$ cat src/rtl/fetch_queue_if.sv
// Fetch-queue bundle: redirect input, instruction-memory request/response and decode handshake.
// master = fetch_queue side, slave = pipeline/memory side.
interface fetch_queue_if #(
    parameter int WIDTH = 32
);
    logic             redirect_valid;
    logic [WIDTH-1:0] redirect_pc;
    logic             imem_req_valid;
    logic             imem_req_ready;
    logic [WIDTH-1:0] imem_req_addr;
    logic             imem_resp_valid;
    logic [WIDTH-1:0] imem_resp_data;
    logic             out_valid;
    logic             out_ready;
    logic [WIDTH-1:0] out_instr;
    logic [WIDTH-1:0] out_pc;

    modport master (
        input  redirect_valid, redirect_pc, imem_req_ready, imem_resp_valid,
               imem_resp_data, out_ready,
        output imem_req_valid, imem_req_addr, out_valid, out_instr, out_pc
    );

    modport slave (
        output redirect_valid, redirect_pc, imem_req_ready, imem_resp_valid,
               imem_resp_data, out_ready,
        input  imem_req_valid, imem_req_addr, out_valid, out_instr, out_pc
    );
endinterface

$ cat src/rtl/fetch_queue.sv
// Instruction prefetch queue: owns the fetch PC, issues in-order imem requests, buffers {instr, pc}.
// Optional macro FETCHQ_BYPASS_EN forwards a response filling an empty head straight to decode.
module fetch_queue #(
    parameter int               WIDTH    = 32,
    parameter int               DEPTH    = 4,
    parameter logic [WIDTH-1:0] RESET_PC = '0
) (
    input  logic          clk,
    input  logic          reset,
    fetch_queue_if.master fq
);
    localparam int PTR_W = $clog2(DEPTH);
    localparam int CNT_W = PTR_W + 1;
    localparam logic [CNT_W:0] DEPTH_C = (CNT_W + 1)'(DEPTH);

    logic [WIDTH-1:0] fetch_pc;
    logic [PTR_W-1:0] alloc_ptr, fill_ptr, head_ptr;
    logic [CNT_W-1:0] alloc_cnt, pend_cnt, drop_cnt;
    logic [DEPTH-1:0] filled, filled_nxt;
    logic [WIDTH-1:0] pc_mem    [DEPTH];
    logic [WIDTH-1:0] instr_mem [DEPTH];
    logic             active;

    logic             issue, fill, resp_drop, head_filled, bypass, pop;
    logic [CNT_W:0]   inflight;
    logic [CNT_W-1:0] drop_sum, drop_redir;
    logic [WIDTH-1:0] redir_aligned;

    assign redir_aligned = fq.redirect_pc & ~WIDTH'(3);
    assign inflight      = {1'b0, alloc_cnt} + {1'b0, drop_cnt};

    assign fq.imem_req_valid = active && !fq.redirect_valid && (inflight < DEPTH_C);
    assign fq.imem_req_addr  = fetch_pc;
    assign issue             = fq.imem_req_valid && fq.imem_req_ready;

    assign resp_drop   = fq.imem_resp_valid && (drop_cnt != '0);
    assign fill        = fq.imem_resp_valid && !fq.redirect_valid &&
                         (drop_cnt == '0) && (pend_cnt != '0);
    assign head_filled = filled[head_ptr];

`ifdef FETCHQ_BYPASS_EN
    assign bypass = fill && !head_filled && (fill_ptr == head_ptr);
`else
    assign bypass = 1'b0;
`endif

    assign fq.out_valid = (head_filled || bypass) && !fq.redirect_valid;
    assign pop          = fq.out_valid && fq.out_ready;

    always_comb begin
        fq.out_instr = '0;
        fq.out_pc    = '0;
        if (bypass) begin
            fq.out_instr = fq.imem_resp_data;
            fq.out_pc    = pc_mem[head_ptr];
        end else if (head_filled) begin
            fq.out_instr = instr_mem[head_ptr];
            fq.out_pc    = pc_mem[head_ptr];
        end
    end

    // Every unfilled allocation is still owed a response; a response arriving now settles one of them.
    always_comb begin
        drop_sum   = drop_cnt + pend_cnt;
        drop_redir = drop_sum;
        if (fq.imem_resp_valid && (drop_sum != '0))
            drop_redir = drop_sum - CNT_W'(1);
    end

    // A bypassed-and-popped entry is set then cleared here, so it is never left stored.
    always_comb begin
        filled_nxt = filled;
        if (fill)
            filled_nxt[fill_ptr] = 1'b1;
        if (pop)
            filled_nxt[head_ptr] = 1'b0;
    end

    always_ff @(posedge clk or negedge reset) begin
        if (!reset) begin
            fetch_pc  <= RESET_PC;
            alloc_ptr <= '0;
            fill_ptr  <= '0;
            head_ptr  <= '0;
            alloc_cnt <= '0;
            pend_cnt  <= '0;
            drop_cnt  <= '0;
            filled    <= '0;
            active    <= 1'b0;
        end else if (fq.redirect_valid) begin
            fetch_pc  <= redir_aligned;
            alloc_ptr <= '0;
            fill_ptr  <= '0;
            head_ptr  <= '0;
            alloc_cnt <= '0;
            pend_cnt  <= '0;
            drop_cnt  <= drop_redir;
            filled    <= '0;
            active    <= 1'b1;
        end else begin
            active <= 1'b1;
            if (issue) begin
                alloc_ptr <= alloc_ptr + PTR_W'(1);
                fetch_pc  <= fetch_pc + WIDTH'(4);
            end
            if (fill)
                fill_ptr <= fill_ptr + PTR_W'(1);
            if (resp_drop)
                drop_cnt <= drop_cnt - CNT_W'(1);
            if (pop)
                head_ptr <= head_ptr + PTR_W'(1);
            alloc_cnt <= alloc_cnt + CNT_W'(issue) - CNT_W'(pop);
            pend_cnt  <= pend_cnt + CNT_W'(issue) - CNT_W'(fill);
            filled    <= filled_nxt;
        end
    end

    always_ff @(posedge clk) begin
        if (issue)
            pc_mem[alloc_ptr] <= fetch_pc;
        if (fill)
            instr_mem[fill_ptr] <= fq.imem_resp_data;
    end
endmodule

$ cat src/flat_wrapper.sv
// flat-port wrapper written by rule: the top's interface ports become plain ports
module fetch_queue_flat 
#(
    parameter int               WIDTH    = 32,
    parameter int               DEPTH    = 4,
    parameter logic [WIDTH-1:0] RESET_PC = '0
)
  (clk, reset, fq_redirect_valid, fq_redirect_pc, fq_imem_req_ready, fq_imem_resp_valid, fq_imem_resp_data, fq_out_ready, fq_imem_req_valid, fq_imem_req_addr, fq_out_valid, fq_out_instr, fq_out_pc);
  fetch_queue_if #(.WIDTH(WIDTH)) fq_i ();
  input  logic clk;
  input  logic reset;
  input wire logic [$bits(fq_i.redirect_valid)-1:0] fq_redirect_valid;
  input wire logic [$bits(fq_i.redirect_pc)-1:0] fq_redirect_pc;
  input wire logic [$bits(fq_i.imem_req_ready)-1:0] fq_imem_req_ready;
  input wire logic [$bits(fq_i.imem_resp_valid)-1:0] fq_imem_resp_valid;
  input wire logic [$bits(fq_i.imem_resp_data)-1:0] fq_imem_resp_data;
  input wire logic [$bits(fq_i.out_ready)-1:0] fq_out_ready;
  output wire logic [$bits(fq_i.imem_req_valid)-1:0] fq_imem_req_valid;
  output wire logic [$bits(fq_i.imem_req_addr)-1:0] fq_imem_req_addr;
  output wire logic [$bits(fq_i.out_valid)-1:0] fq_out_valid;
  output wire logic [$bits(fq_i.out_instr)-1:0] fq_out_instr;
  output wire logic [$bits(fq_i.out_pc)-1:0] fq_out_pc;
  assign fq_i.redirect_valid = fq_redirect_valid;
  assign fq_i.redirect_pc = fq_redirect_pc;
  assign fq_i.imem_req_ready = fq_imem_req_ready;
  assign fq_i.imem_resp_valid = fq_imem_resp_valid;
  assign fq_i.imem_resp_data = fq_imem_resp_data;
  assign fq_i.out_ready = fq_out_ready;
  assign fq_imem_req_valid = fq_i.imem_req_valid;
  assign fq_imem_req_addr = fq_i.imem_req_addr;
  assign fq_out_valid = fq_i.out_valid;
  assign fq_out_instr = fq_i.out_instr;
  assign fq_out_pc = fq_i.out_pc;
  fetch_queue #(.WIDTH(WIDTH), .DEPTH(DEPTH), .RESET_PC(RESET_PC)) u_core (.clk(clk), .reset(reset), .fq(fq_i));
endmodule
$ cat config.mk
export PLATFORM = asap7
export DESIGN_NAME = fetch_queue_flat
export DESIGN_NICKNAME = d
export VERILOG_FILES = /design/src/rtl/fetch_queue_if.sv /design/src/rtl/fetch_queue.sv /design/src/flat_wrapper.sv
export SDC_FILE = /design/constraint.sdc
export NUM_CORES = 1
export LEC_CHECK = 0
export ABC_CLOCK_PERIOD_IN_PS = 689
export BUFFER_PORTS_ARGS = -buffer_cell BUFx2_ASAP7_75t_R
export CELL_PAD_IN_SITES_DETAIL_PLACEMENT = 1
export CELL_PAD_IN_SITES_GLOBAL_PLACEMENT = 1
export CORE_MARGIN = 0.75
export CORE_UTILIZATION = 48
export CORNER = WC
export CTS_BUF_LIST = BUFx8_ASAP7_75t_R
export DETAILED_ROUTE_END_ITERATION = 6
export PLACE_DENSITY_LB_ADDON = 0.2
export SYNTH_ARGS = -nofsm -noshare
export SYNTH_HDL_FRONTEND = slang
export SYNTH_SLANG_ARGS = --single-unit
export TNS_END_PERCENT = 30
$ cat constraint.sdc
# times in ps, capacitances in fF
create_clock -name clk -period 689 [get_ports clk]
set_clock_uncertainty 10 [all_clocks]
set_input_delay 103.35 -clock clk [delete_from_list [all_inputs] [get_ports clk]]
set_output_delay 103.35 -clock clk [all_outputs]
set_load 1 [all_outputs]
; Word level (Yosys, flattened, before mapping)
; Memory sizes are Yosys's and may differ from the RTL's.
; Cells that the tools add are included.
[word_totals]
ram_bits = 256
word_cells = 80
n_memories = 2
ff_bits = 52
inputBits = 70
output_inout_bits = 98
[mem_list]
columns = name, depth, width, read_ports, rd_clocked_by_memory_dff, write_ports, line
row1 = u_core.instr_mem, 4, 32, 1, 0, 1, fetch_queue.sv:21  ; logic [WIDTH-1:0] instr_mem [DEPTH];
row2 = u_core.pc_mem, 4, 32, 1, 0, 1, fetch_queue.sv:20  ; logic [WIDTH-1:0] pc_mem [DEPTH];
[op_classes]
magnitude_cmp = 5
n_mux = 28
n_addsub = 12
n_bitwise = 3
reduce_logical = 21
[ops]
columns = operator, count
row1 = 32-bit two-way mux, 4
row2 = 32-bit by 3-bit adder with 32-bit output (second input constant), 1
row3 = 3-bit two-way mux, 5
row4 = 1-bit logical AND, 12
row5 = 2-bit two-way mux, 6
row6 = 4-bit two-way mux, 3
row7 = 3-bit nonzero test, 3
row8 = 2-bit nonzero test, 4
row9 = 1-bit two-way mux, 7
row10 = 2-bit by 1-bit adder with 2-bit output (second input constant), 3
row11 = 3-bit by 1-bit adder with 3-bit output, 2
row12 = 2-bit by 3-bit < comparator with 1-bit output (second input constant), 2
row13 = 3-bit by 1-bit subtractor with 3-bit output, 2
row14 = 3-bit by 1-bit subtractor with 3-bit output (second input constant), 2
row15 = 3-bit by 3-bit adder with 4-bit output, 1
row16 = 4-bit AND, 1
row17 = 1-bit demux with 2-bit select, 2
row18 = 2-bit by 1-bit greater-or-equal comparator with 1-bit output (second input constant), 2
row19 = 4-bit by 3-bit < comparator with 1-bit output (second input constant), 1
row20 = 4-bit NOT, 1
row21 = 4-bit bitwise OR, 1
row22 = 3-bit adder, 1
row23 = 3-bit zero test, 1
row24 = 1-bit binary-select mux with 2-bit select, 1
row25 = 1-bit zero test, 1

; Depth between registers and ports, before layout
; Gate-level depths: netlist (run 1).
[logic_depth]
word_depth = 9
depth_mapped = 10
ltp_nobuf = 9

; Worst setup path before layout (run 1)
; OpenSTA, ideal clock, no wires.
[synth_path]
kind = reg-to-reg
from = register u_core.head_ptr[1]
to = register u_core.alloc_cnt[2]
path_slack_ps = 94.1
n_path_buf = 1
stages_incl_launch_ff = 11
setup_ps = 34.0
synth_period_minus_slack_ps = 594.9
required_time_ps = 645.0
arrival_ps = 550.9
path_cell_list = DFFASRHQNx1 -> INVx1 -> OA211x2 -> OA211x2 -> BUFx2 -> XOR2x2 -> NOR2x1 -> FAx1 -> XNOR2x2 -> XNOR2x2 -> AND2x2
[synth_via]
elab_chain_len = 6
[synth_rtl]
columns = item, line
row1 = from (decl), fetch_queue.sv:17  ; logic [PTR_W-1:0] alloc_ptr, fill_ptr, head_ptr;
row2 = from (signal assigned), fetch_queue.sv:111  ; head_ptr <= head_ptr + PTR_W'(1);
row3 = 1-bit binary-select mux with 2-bit select, fetch_queue.sv:39  ; assign head_filled = filled[head_ptr];
row4 = 1-bit two-way mux (not written as such), fetch_queue.sv:39
row5 = 1-bit logical AND, fetch_queue.sv:47  ; assign fq.out_valid = (head_filled || bypass) && !fq.redirect_valid;
row6 = 1-bit logical AND, fetch_queue.sv:48  ; assign pop = fq.out_valid && fq.out_ready;
row7 = 3-bit by 1-bit subtractor with 3-bit output, fetch_queue.sv:112  ; alloc_cnt <= alloc_cnt + CNT_W'(issue) - CNT_W'(pop);
row8 = 3-bit two-way mux, fetch_queue.sv:90  ; end else if (fq.redirect_valid) begin
row9 = to (signal assigned), fetch_queue.sv:112
row10 = to (decl), fetch_queue.sv:18  ; logic [CNT_W-1:0] alloc_cnt, pend_cnt, drop_cnt;
; Every way passes these cells. The select of a mux whose other input is x is not followed.
; A chain may end at the register's enable or synchronous reset.

; Worst setup path in the final report (run 1)
[layout_path]
from = register u_core.head_ptr[0]
to = output fq_out_pc[31]
[layout_via]
elab_chain_len = 3
word_cells_on_any_way = 4
classes_between = 3 x mux / 1 x memory
[layout_rtl]
columns = item, line
row1 = 1-bit binary-select mux with 2-bit select, fetch_queue.sv:39
row2 = 1-bit two-way mux (not written as such), fetch_queue.sv:39
row3 = 32-bit two-way mux (*), fetch_queue.sv:56  ; end else if (head_filled) begin
row4 = to (decl), flat_wrapper.sv:22  ; output wire logic [$bits(fq_i.out_pc)-1:0] fq_out_pc;
; Mark *: on every way between the ends. The rest lies on a longest branch, timed or not. The select of a mux whose other input is x is not followed.

==> results of run 1 <==
sequential cells by signal, summed over array words and instances (netlist names):
register,cells
u_core.instr_mem,128
u_core.pc_mem,120
u_core.fq.imem_req_addr,30
u_core.filled,4
u_core.alloc_cnt,3
u_core.drop_cnt,3
u_core.pend_cnt,3
u_core.alloc_ptr,2
u_core.fill_ptr,2
u_core.head_ptr,2
u_core.active,1
cells in the final DEF (no fill, tap or decap), drive strengths merged, types with 23 or more instances in the layout:
cell type	count
AND2	47
AO21	166
BUF	245
DFFASRHQN	50
DFFHQN	248
INV	198
NAND2	252
NOR2	115
OA21	187
OA211	136
OR3	23
TIEHI	51
kinds of logic after synthesis:
logic type                 Yosys count  synth area share
adders and majority gates            4           0.00356
and+or+nand+nor                    483             0.206
AOI/OAI and AO/OA                  521             0.256
DFF                                298             0.437
buffers and inverters              312            0.0850
xor gates and xnor gates            16            0.0123
other                                2          0.000419
worst max-delay path by stage:
| stage | to | cells past startpoint | startpoint |
|---|---|---|---|
| 2_1_floorplan | u_core.alloc_cnt[2] | 10 | u_core.head_ptr[1] |
| 3_3_place_gp | u_core.fq.imem_req_addr[29] | 7 | u_core.drop_cnt[0] |
| 3_5_place_dp | u_core.alloc_cnt[2] | 9 | u_core.head_ptr[0] |
| 4_1_cts | fq_out_pc[17] | 5 | u_core.head_ptr[0] |
| 5_1_grt | fq_out_valid | 7 | u_core.head_ptr[0] |
| 6_report | fq_out_pc[31] | 7 | u_core.head_ptr[0] |
power breakdown:
| group | internal, mW | switching (mW) |
|---|---|---|
| combinational | 0.177 | 0.113 |
| clock | 0.200 | 0.146 |
| sequential | 0.526 | 0.0570 |
| total | 0.902 | 0.315 |
layer usage:
| metal | up-vias | global-route usage |
|---|---|---|
| M7 | - | 0 |
| M6 | 0 | 0 |
| M5 | 0 | 0.0275 |
| M4 | 147 | 0.0259 |
| M3 | 661 | 0.210 |
| M2 | 8093 | 0.259 |
| M1 | 5662 | - |
critical path, delay by kind of cell (launching register included):
family	cells	cell delay, ps
buffers and inverters	3	136
DFF	1	97
AOI/OAI and AO/OA	2	94
and+or+nand+nor	2	87
layout make-up:
type / instances / area, sq um / share of cell area
multi-input cells: 1024 / 99.9 / 0.433
flip-flops and latches: 298 / 91.3 / 0.395
repair buffers: 194 / 15.0 / 0.0652
clock buffers: 51 / 8.92 / 0.0387
inverters: 178 / 7.83 / 0.0339
well taps: 154 / 4.49 / 0.0195
tie cells: 55 / 2.41 / 0.0104
clock inverters: 20 / 0.977 / 0.00423
per-stage QoR:
step,hold slack [ps],power (mW),utilization,std cells,area (sq um)
floorplan,65.1,0.844,-,1689,211
global placement,69.5,0.882,0.509,1901,220
detailed placement,71.6,0.886,0.509,1901,220
CTS,3.25,1.23,0.532,1972,231
global route,4.72,1.26,0.533,1974,231
finish,14.1,1.22,0.533,1974,231
repair_timing:
item / CTS / global route
setup buffers: 0 / 1
hold buffers: 0 / 1
endpoints found under the setup margin: 58 / 58
hold endpoints to repair: 0 / 1
gates resized for setup: 5 / 4
==> qor.csv, run 1 <==
stage,metric,value,unit
outcome,status,finished clean,
setup_path,r2r_end,u_core.fq.imem_req_addr[29],
cells_and_area,diodes,0,
clock_network,root_buffer,BUFx8,
setup_path,reg2reg_from,u_core.drop_cnt[0],
pwr,peakVddDrop,1790,uV
route,routedWlPerCell,2.26,microns
placement,dp_hpwl,2820,microns
grt,grt.overflow.total,0,
yosys,yosysMostFrequentCell,NAND2x1,
worst_hold_path,hold_class,input port to flip-flop,
route,first_pass_iters,4,
sta,max_freq,1.54,GHz
floorplan,die_area,500,sq um
route,wl_m4,391,microns
route,antenna_left,0,
setup_path,required,576,ps
yosys,ys_seq_elements,298,
pwr,cellLeakagePower,2900,nW
cells_and_area,area_delta_synth_final,10.5,%
grt,track_usage,0.107,
clock_network,cts_sinks,298,
setup_path,critPathKind,flip-flop to primary output,
clock_network,cts_buffers,40,
setup_path,r2r_slack,83,ps
worst_hold_path,holdPathEnd,u_core.instr_mem[1][18],
setup_path,ff2ff_path_depth,7,
sta,worst_pin_slew,267,ps
yosys,avgSynthCellArea,0.128,sq um
placement,portBuffers,161,
yosys,yosysTopAreaCell,DFFHQNx1,
setup_path,start_kind,flip-flop,
floorplan,fp.coreArea,433,sq um
cells_and_area,n_fill_cell,3027,
setup_path,cp_max_fo,29,
yosys,synth_cell_types,34,
clock_network,cts-htree-levels,2,
grt,grt_pass1_vias,13900,
floorplan,rows,77,
pwr,powerDensity,5290,mW/mm^2
yosys,synth_top_flop_cell,DFFHQNx1,
clock_network,clkLatencyLatePin,118,ps
sta,layout_setup_ws,39.2,ps
yosys,ys_top_cells_by_count,"NAND2x1, DFFHQNx1, OA21x2, INVx1, AO21x1",
yosys,synth_area_leaders,"DFFHQNx1, NAND2x1, OA21x2, DFFASRHQNx1, OA211x2",
route,drc,0,
route,wl_m3,2060,microns
clock_network,clkSlewWorstSetupHoldPaths,22,ps
route,dr.first_iter.drc_count,315,
sta,rsz0062_at_grt,no,
worst_hold_path,min_from,fq_imem_resp_data[18],
yosys,synth_warnings,1,
floorplan,chipWidth,22.4,microns
floorplan,start_util,0.482,
cells_and_area,nNetsFinal,1864,
yosys,seq_area_frac_synth,0.437,
placement,gp_congestion,0.549,
setup_path,cp.arrival,536,ps
route,top_layer_used,M5,
sta,hold_violations,0,
sta,setup_viol,0,
worst_hold_path,holdPathStages,2,
sta,slew_headroom,0.167,
sta,drv_slew,0,
placement,preCtsSetupSlack,83.9,ps
sta,tns,0,ps
setup_path,max_stage_delay,97,ps
grt,grt_start_max_net_pins,93,
yosys,synth.cell_area,209,sq um
floorplan,ios,168,
sta,post-route-period-util,0.943,
route,viasPerCell,7.38,
route,routed_wl,4460,microns
floorplan,dieHeight,22.4,microns
setup_path,critPathSlowestCell,DFFASRHQNx1,
route,wl_m2,1870,microns
yosys,async_flop_share,0.168,
sta,period_needed,650,ps
yosys,synth_top_area_share,0.346,
job,max_cap_viol_count,0,
setup_path,critPathCaptureType,primary output,
grt,grt_pass1_wl,7020,microns
cells_and_area,drive_above_1_share,0.360,
yosys,syn-instance-count,1636,
route,vias,14600,
clock_network,cts_tree,done,
clock_network,cts.path.max_buffers,3,
setup_path,path_cells,BUFx6f > NAND2x1 > OA211x2 > OR2x4 > BUFx10 > OA21x2 > BUFx2,
Note: power is estimated with default switching activity, not from simulation.
==> run 2, diff against run 1 <==
- GPL_TIMING_DRIVEN: default -> 0
- HOLD_SLACK_MARGIN: default -> 8.0
- SKIP_CTS_REPAIR_TIMING: default -> 1
==> run 2 against run 1 <==
Net effect: final cell count rose by 5.8%; wire length grew 23%; flip-flop and latch count unchanged.
==> qor.csv, run 2 (synthesis gave the netlist of run 1 again) <==
stage,metric,value,unit
floorplan,chipWidth,22.4,microns
clock_network,cts-htree-levels,2,
cells_and_area,largest_register_ffs,128,
setup_path,critPathKind,flip-flop to primary output,
route,first_pass_iters,4,
grt,grt_pass1_vias,14900,
grt,grt_pass1_wl,8190,microns
job,max_cap_viol_count,0,
route,routed_wl,5490,microns
sta,hold_violations,0,
sta,post-route-period-util,0.972,
pwr,cellLeakagePower,3070,nW
sta,drv_slew,0,
sta,setup_viol,0,
cells_and_area,final_cell_mix,"BUFx2, NAND2x1, DFFHQNx1",
cells_and_area,drive_above_1_share,0.396,
clock_network,clkLatencyLatePin,119,ps
pwr,powerDensity,5130,mW/mm^2
grt,track_usage,0.130,
placement,dpl.cell_count,2006,
setup_path,reg2reg_from,u_core.drop_cnt[0],
placement,gp_congestion,0.568,
placement,dp_hpwl,3850,microns
clock_network,clkSlewWorstSetupHoldPaths,23,ps
pwr,peakVddDrop,1920,uV
sta,tns,0,ps
setup_path,required,576,ps
placement,preCtsSetupSlack,28.0,ps
route,drc,0,
route,antenna_left,0,
sta,worst_pin_slew,151,ps
route,routedWlPerCell,2.63,microns
pwr,power,1.23,mW
worst_hold_path,holdPathEnd,u_core.instr_mem[3][3],
grt,grt_start_max_net_pins,25,
setup_path,r2r_end,u_core.pend_cnt[2],
floorplan,rows,77,
cells_and_area,nNetsFinal,1981,
cells_and_area,layoutNonFillerInstCount,2089,
placement,portBuffers,161,
setup_path,critPathCaptureType,primary output,
worst_hold_path,min_from,fq_imem_resp_data[3],
route,viasPerCell,7.65,
clock_network,root_buffer,BUFx8,
cells_and_area,area_delta_synth_final,14.3,%
floorplan,dieHeight,22.4,microns
placement,post_dp_cell_area,228,sq um
sta,holdWs,14.8,ps
sta,slew_headroom,0.530,
setup_path,cp_max_fo,10,
clock_network,cts_buffers,39,
cells_and_area,diodes,0,
floorplan,ios,168,
floorplan,die_area,500,sq um
floorplan,fp.coreArea,433,sq um
sta,layout_setup_ws,19.0,ps
route,vias,16000,
sta,period_needed,670,ps
setup_path,cp.arrival,557,ps
floorplan,start_util,0.482,
worst_hold_path,hold_class,input port to flip-flop,
cells_and_area,final_common_cell,BUFx2,
clock_network,cts.path.max_buffers,3,
setup_path,ff2ff_path_depth,9,
cells_and_area,regMostFlops,u_core.instr_mem,
route,dr.first_iter.drc_count,287,
cells_and_area,final_util,0.551,
cells_and_area,design_area,239,sq um
grt,grt.overflow.total,0,
clock_network,cts_sinks,298,
worst_hold_path,holdPathStages,2,
sta,max_freq,1.49,GHz
setup_path,r2r_slack,19,ps
setup_path,start_kind,flip-flop,
cells_and_area,n_fill_cell,3129,
outcome,status,finished clean,
clock_network,cts_tree,done,
==> run 2: cell types whose count changed in the layout (fill, tap and decap cells not counted), sizes merged <==
| cell | previous run | this run |
|---|---|---|
| BUF | 245 | 360 |
==> run 2: power by group <==
part / leakage (nW) / internal [mW] / switching, mW
logic: 2030 / 0.182 / 0.126
clock network: 167 / 0.188 / 0.146
registers: 872 / 0.525 / 0.0547
total: 3070 / 0.896 / 0.327
==> run 2: worst max-delay path, stage by stage, from the launching register on <==
cell and delay [ps]:
DFFASRHQNx1 104, INVx3 38, OA211x2 69, OR2x2 37, BUFx2 47, BUFx2 63, OA21x2 42, BUFx2 31
==> run 2: cell type report <==
cell class / instances / area (sq um) / area share
plain buffers: 134 / 10.3 / 0.0430
clock buffers: 48 / 8.40 / 0.0352
clock inverters: 20 / 0.948 / 0.00397
inverters: 178 / 7.81 / 0.0327
multi-input cells: 1024 / 99.8 / 0.418
flip-flops and latches: 298 / 91.3 / 0.382
well taps: 154 / 4.49 / 0.0188
tie cells: 55 / 2.41 / 0.0101
repair buffers: 178 / 13.4 / 0.0563
==> run 2: worst max path at each step <==
stage | start | endpoint | slack, ps | cells after the start
after CTS | u_core.head_ptr[1] | fq_out_pc[2] | -42 | 7
after detailed placement | u_core.drop_cnt[0] | u_core.pend_cnt[2] | 28 | 9
after global placement | u_core.head_ptr[1] | u_core.alloc_cnt[2] | 35 | 10
final | u_core.head_ptr[1] | fq_out_pc[17] | 19 | 7
after floorplan | u_core.head_ptr[1] | u_core.alloc_cnt[2] | 94 | 10
after global routing | u_core.head_ptr[1] | fq_out_pc[17] | -0.6 | 7
==> run 2: metal layers <==
layer	vias to the layer above	routed length [microns]	share of wire	global-route usage
M4	149	537	0.098	0.0303
M2	8975	2240	0.41	0.322
M1	5894	-	-	-
M5	0	123	0.022	0.0250
M3	964	2590	0.47	0.259
M6	0	0	0	0
M7	-	0	0	0
==> run 3, diff against run 2 <==
- CORE_ASPECT_RATIO: default -> 0.75
- GPL_TIMING_DRIVEN: 0 -> default
- MAX_ROUTING_LAYER: default -> M5
==> run 3 against run 2 <==
Net effect: cell area is 3.6% lower; setup slack better by 11 ps; first-iteration DRC count is 4.9% lower; count of clock-buffer cells in the layout stayed put; largest power group unchanged.
==> qor.csv, run 3 (synthesis gave the netlist of run 1 again) <==
stage,metric,value,unit
outcome,status,finished clean,
grt,grt_pass1_wl,7090,microns
clock_network,cts_tree,done,
sta,max_freq,1.52,GHz
sta,rsz0062_at_grt,no,
route,routedWlPerCell,2.31,microns
route,vias,14500,
pwr,power_frac_seq,0.482,
route,routed_wl,4530,microns
setup_path,critPathCaptureType,primary output,
setup_path,start_kind,flip-flop,
pwr,switching_share,0.261,
setup_path,required,576,ps
floorplan,ios,168,
clock_network,cts_buffers,37,
route,drc,0,
floorplan,start_util,0.487,
sta,worst_pin_slew,255,ps
cells_and_area,final_cell_mix,"NAND2x1, DFFHQNx1, INVx1",
pwr,p_int,0.891,mW
placement,preCtsSetupSlack,101,ps
sta,slew_headroom,0.204,
setup_path,cp_max_fo,44,
cells_and_area,layoutNonFillerInstCount,1957,
route,viasPerCell,7.43,
cells_and_area,area_delta_synth_final,10.2,%
sta,drv_slew,0,
cells_and_area,final_common_cell,NAND2x1,
sta,hold_violations,0,
worst_hold_path,hold_class,input port to flip-flop,
floorplan,chipWidth,25.6,microns
floorplan,die_area,501,sq um
pwr,power,1.21,mW
route,first_pass_iters,4,
pwr,pwr-share-clk,0.275,
sta,period_needed,659,ps
cells_and_area,multi_input_area,99.9,sq um
pwr,p_switching,0.316,mW
clock_network,cts.path.max_buffers,3,
clock_network,cts-htree-levels,2,
job,max_cap_viol_count,0,
placement,gp_congestion,0.584,
clock_network,cts_sinks,298,
floorplan,fp.coreArea,429,sq um
pwr,peakVddDrop,1430,uV
pwr,powerDensity,5250,mW/mm^2
pwr,cellLeakagePower,2910,nW
cells_and_area,n_fill_cell,2989,
cells_and_area,regMostFlops,u_core.instr_mem,
route,dr.first_iter.drc_count,273,
placement,portBuffers,161,
cells_and_area,drive_above_1_share,0.361,
sta,setup_viol,0,
grt,grt_start_max_net_pins,89,
cells_and_area,largest_register_ffs,128,
floorplan,dieHeight,19.6,microns
grt,grt_pass1_vias,14000,
worst_hold_path,min_from,fq_imem_resp_data[0],
clock_network,clkLatencyLatePin,118,ps
floorplan,rows,66,
cells_and_area,final_util,0.537,
setup_path,critPathLaunch,u_core.head_ptr[1],
setup_path,r2r_slack,93,ps
sta,layout_setup_ws,30.1,ps
cells_and_area,seq_area,91.3,sq um
pwr,power_frac_comb,0.242,
setup_path,reg2reg_from,u_core.fq.imem_req_addr[3],
setup_path,critPathKind,flip-flop to primary output,
clock_network,clkSlewWorstSetupHoldPaths,23,ps
cells_and_area,diodes,0,
grt,track_usage,0.142,
placement,dp_hpwl,2910,microns
clock_network,root_buffer,BUFx8,
route,antenna_left,0,
sta,post-route-period-util,0.956,
setup_path,cp.arrival,546,ps
sta,tns,0,ps
grt,grt.overflow.total,0,
placement,dpl.cell_count,1883,
cells_and_area,nNetsFinal,1871,
run 3: cell count changes in the layout (fill, tap and decap cells not counted), sizes merged:
cell  before  now
BUF      360  252
INV      198  196
run 3: layout make-up:
cell class              instances  area share
repair buffers                204      0.0690
clock inverters                18     0.00373
flip-flops and latches        298       0.396
inverters                     178      0.0340
clock buffers                  48      0.0365
tie cells                      55      0.0104
well taps                     132      0.0167
multi-input cells            1024       0.433
run 3: stage by stage:
step | hold slack, ps | cell area, sq um
2_1_floorplan | 65.1 | 211
3_3_place_gp | 70.2 | 220
4_1_cts | 3.88 | 230
6_report | 14.4 | 230
5_1_grt | 8.32 | 230
3_5_place_dp | 72.2 | 220
run 3: worst max-delay path, cell delays in order, from the launching register on:
cell and delay [ps]:
DFFASRHQNx1 115, BUFx2 124, OA211x2 111, OA21x2 43, BUFx2 32
run 3: per-layer routing:
layer | global-route usage | vias up | wire length, microns | part of all wire
M1 | - | 5675 | - | -
M2 | 0.274 | 8026 | 1960 | 0.43
M3 | 0.206 | 651 | 2040 | 0.45
M4 | 0.0247 | 182 | 339 | 0.075
M5 | 0.0286 | 0 | 183 | 0.040
M6 | - | 0 | 0 | 0
M7 | - | - | 0 | 0
run 3: path summary, 6_finish.rpt:
| kind | endpoint | cells past startpoint |
|---|---|---|
| setup reg to reg | u_core.fq.imem_req_addr[28] | 6 |
| max in group asynchronous | u_core.alloc_cnt[2] | 3 |
| setup / recovery | fq_out_instr[28] | 4 |
| hold reg to reg | u_core.instr_mem[0][11] | 1 |
| min in group asynchronous | u_core.filled[2] | 2 |
| hold / removal | u_core.instr_mem[2][0] | 2 |
run 3: power by group through the flow:
| stage | Combinational [mW] | Sequential (mW) | Clock [mW] |
|---|---|---|---|
| 2_1_floorplan | 0.256 | 0.587 | 0 |
| 4_1_cts | 0.293 | 0.584 | 0.337 |
| 5_1_grt | 0.310 | 0.588 | 0.351 |
| 6_report | 0.293 | 0.583 | 0.333 |
| 3_3_place_gp | 0.287 | 0.595 | 0 |
| 3_5_place_dp | 0.291 | 0.596 | 0 |
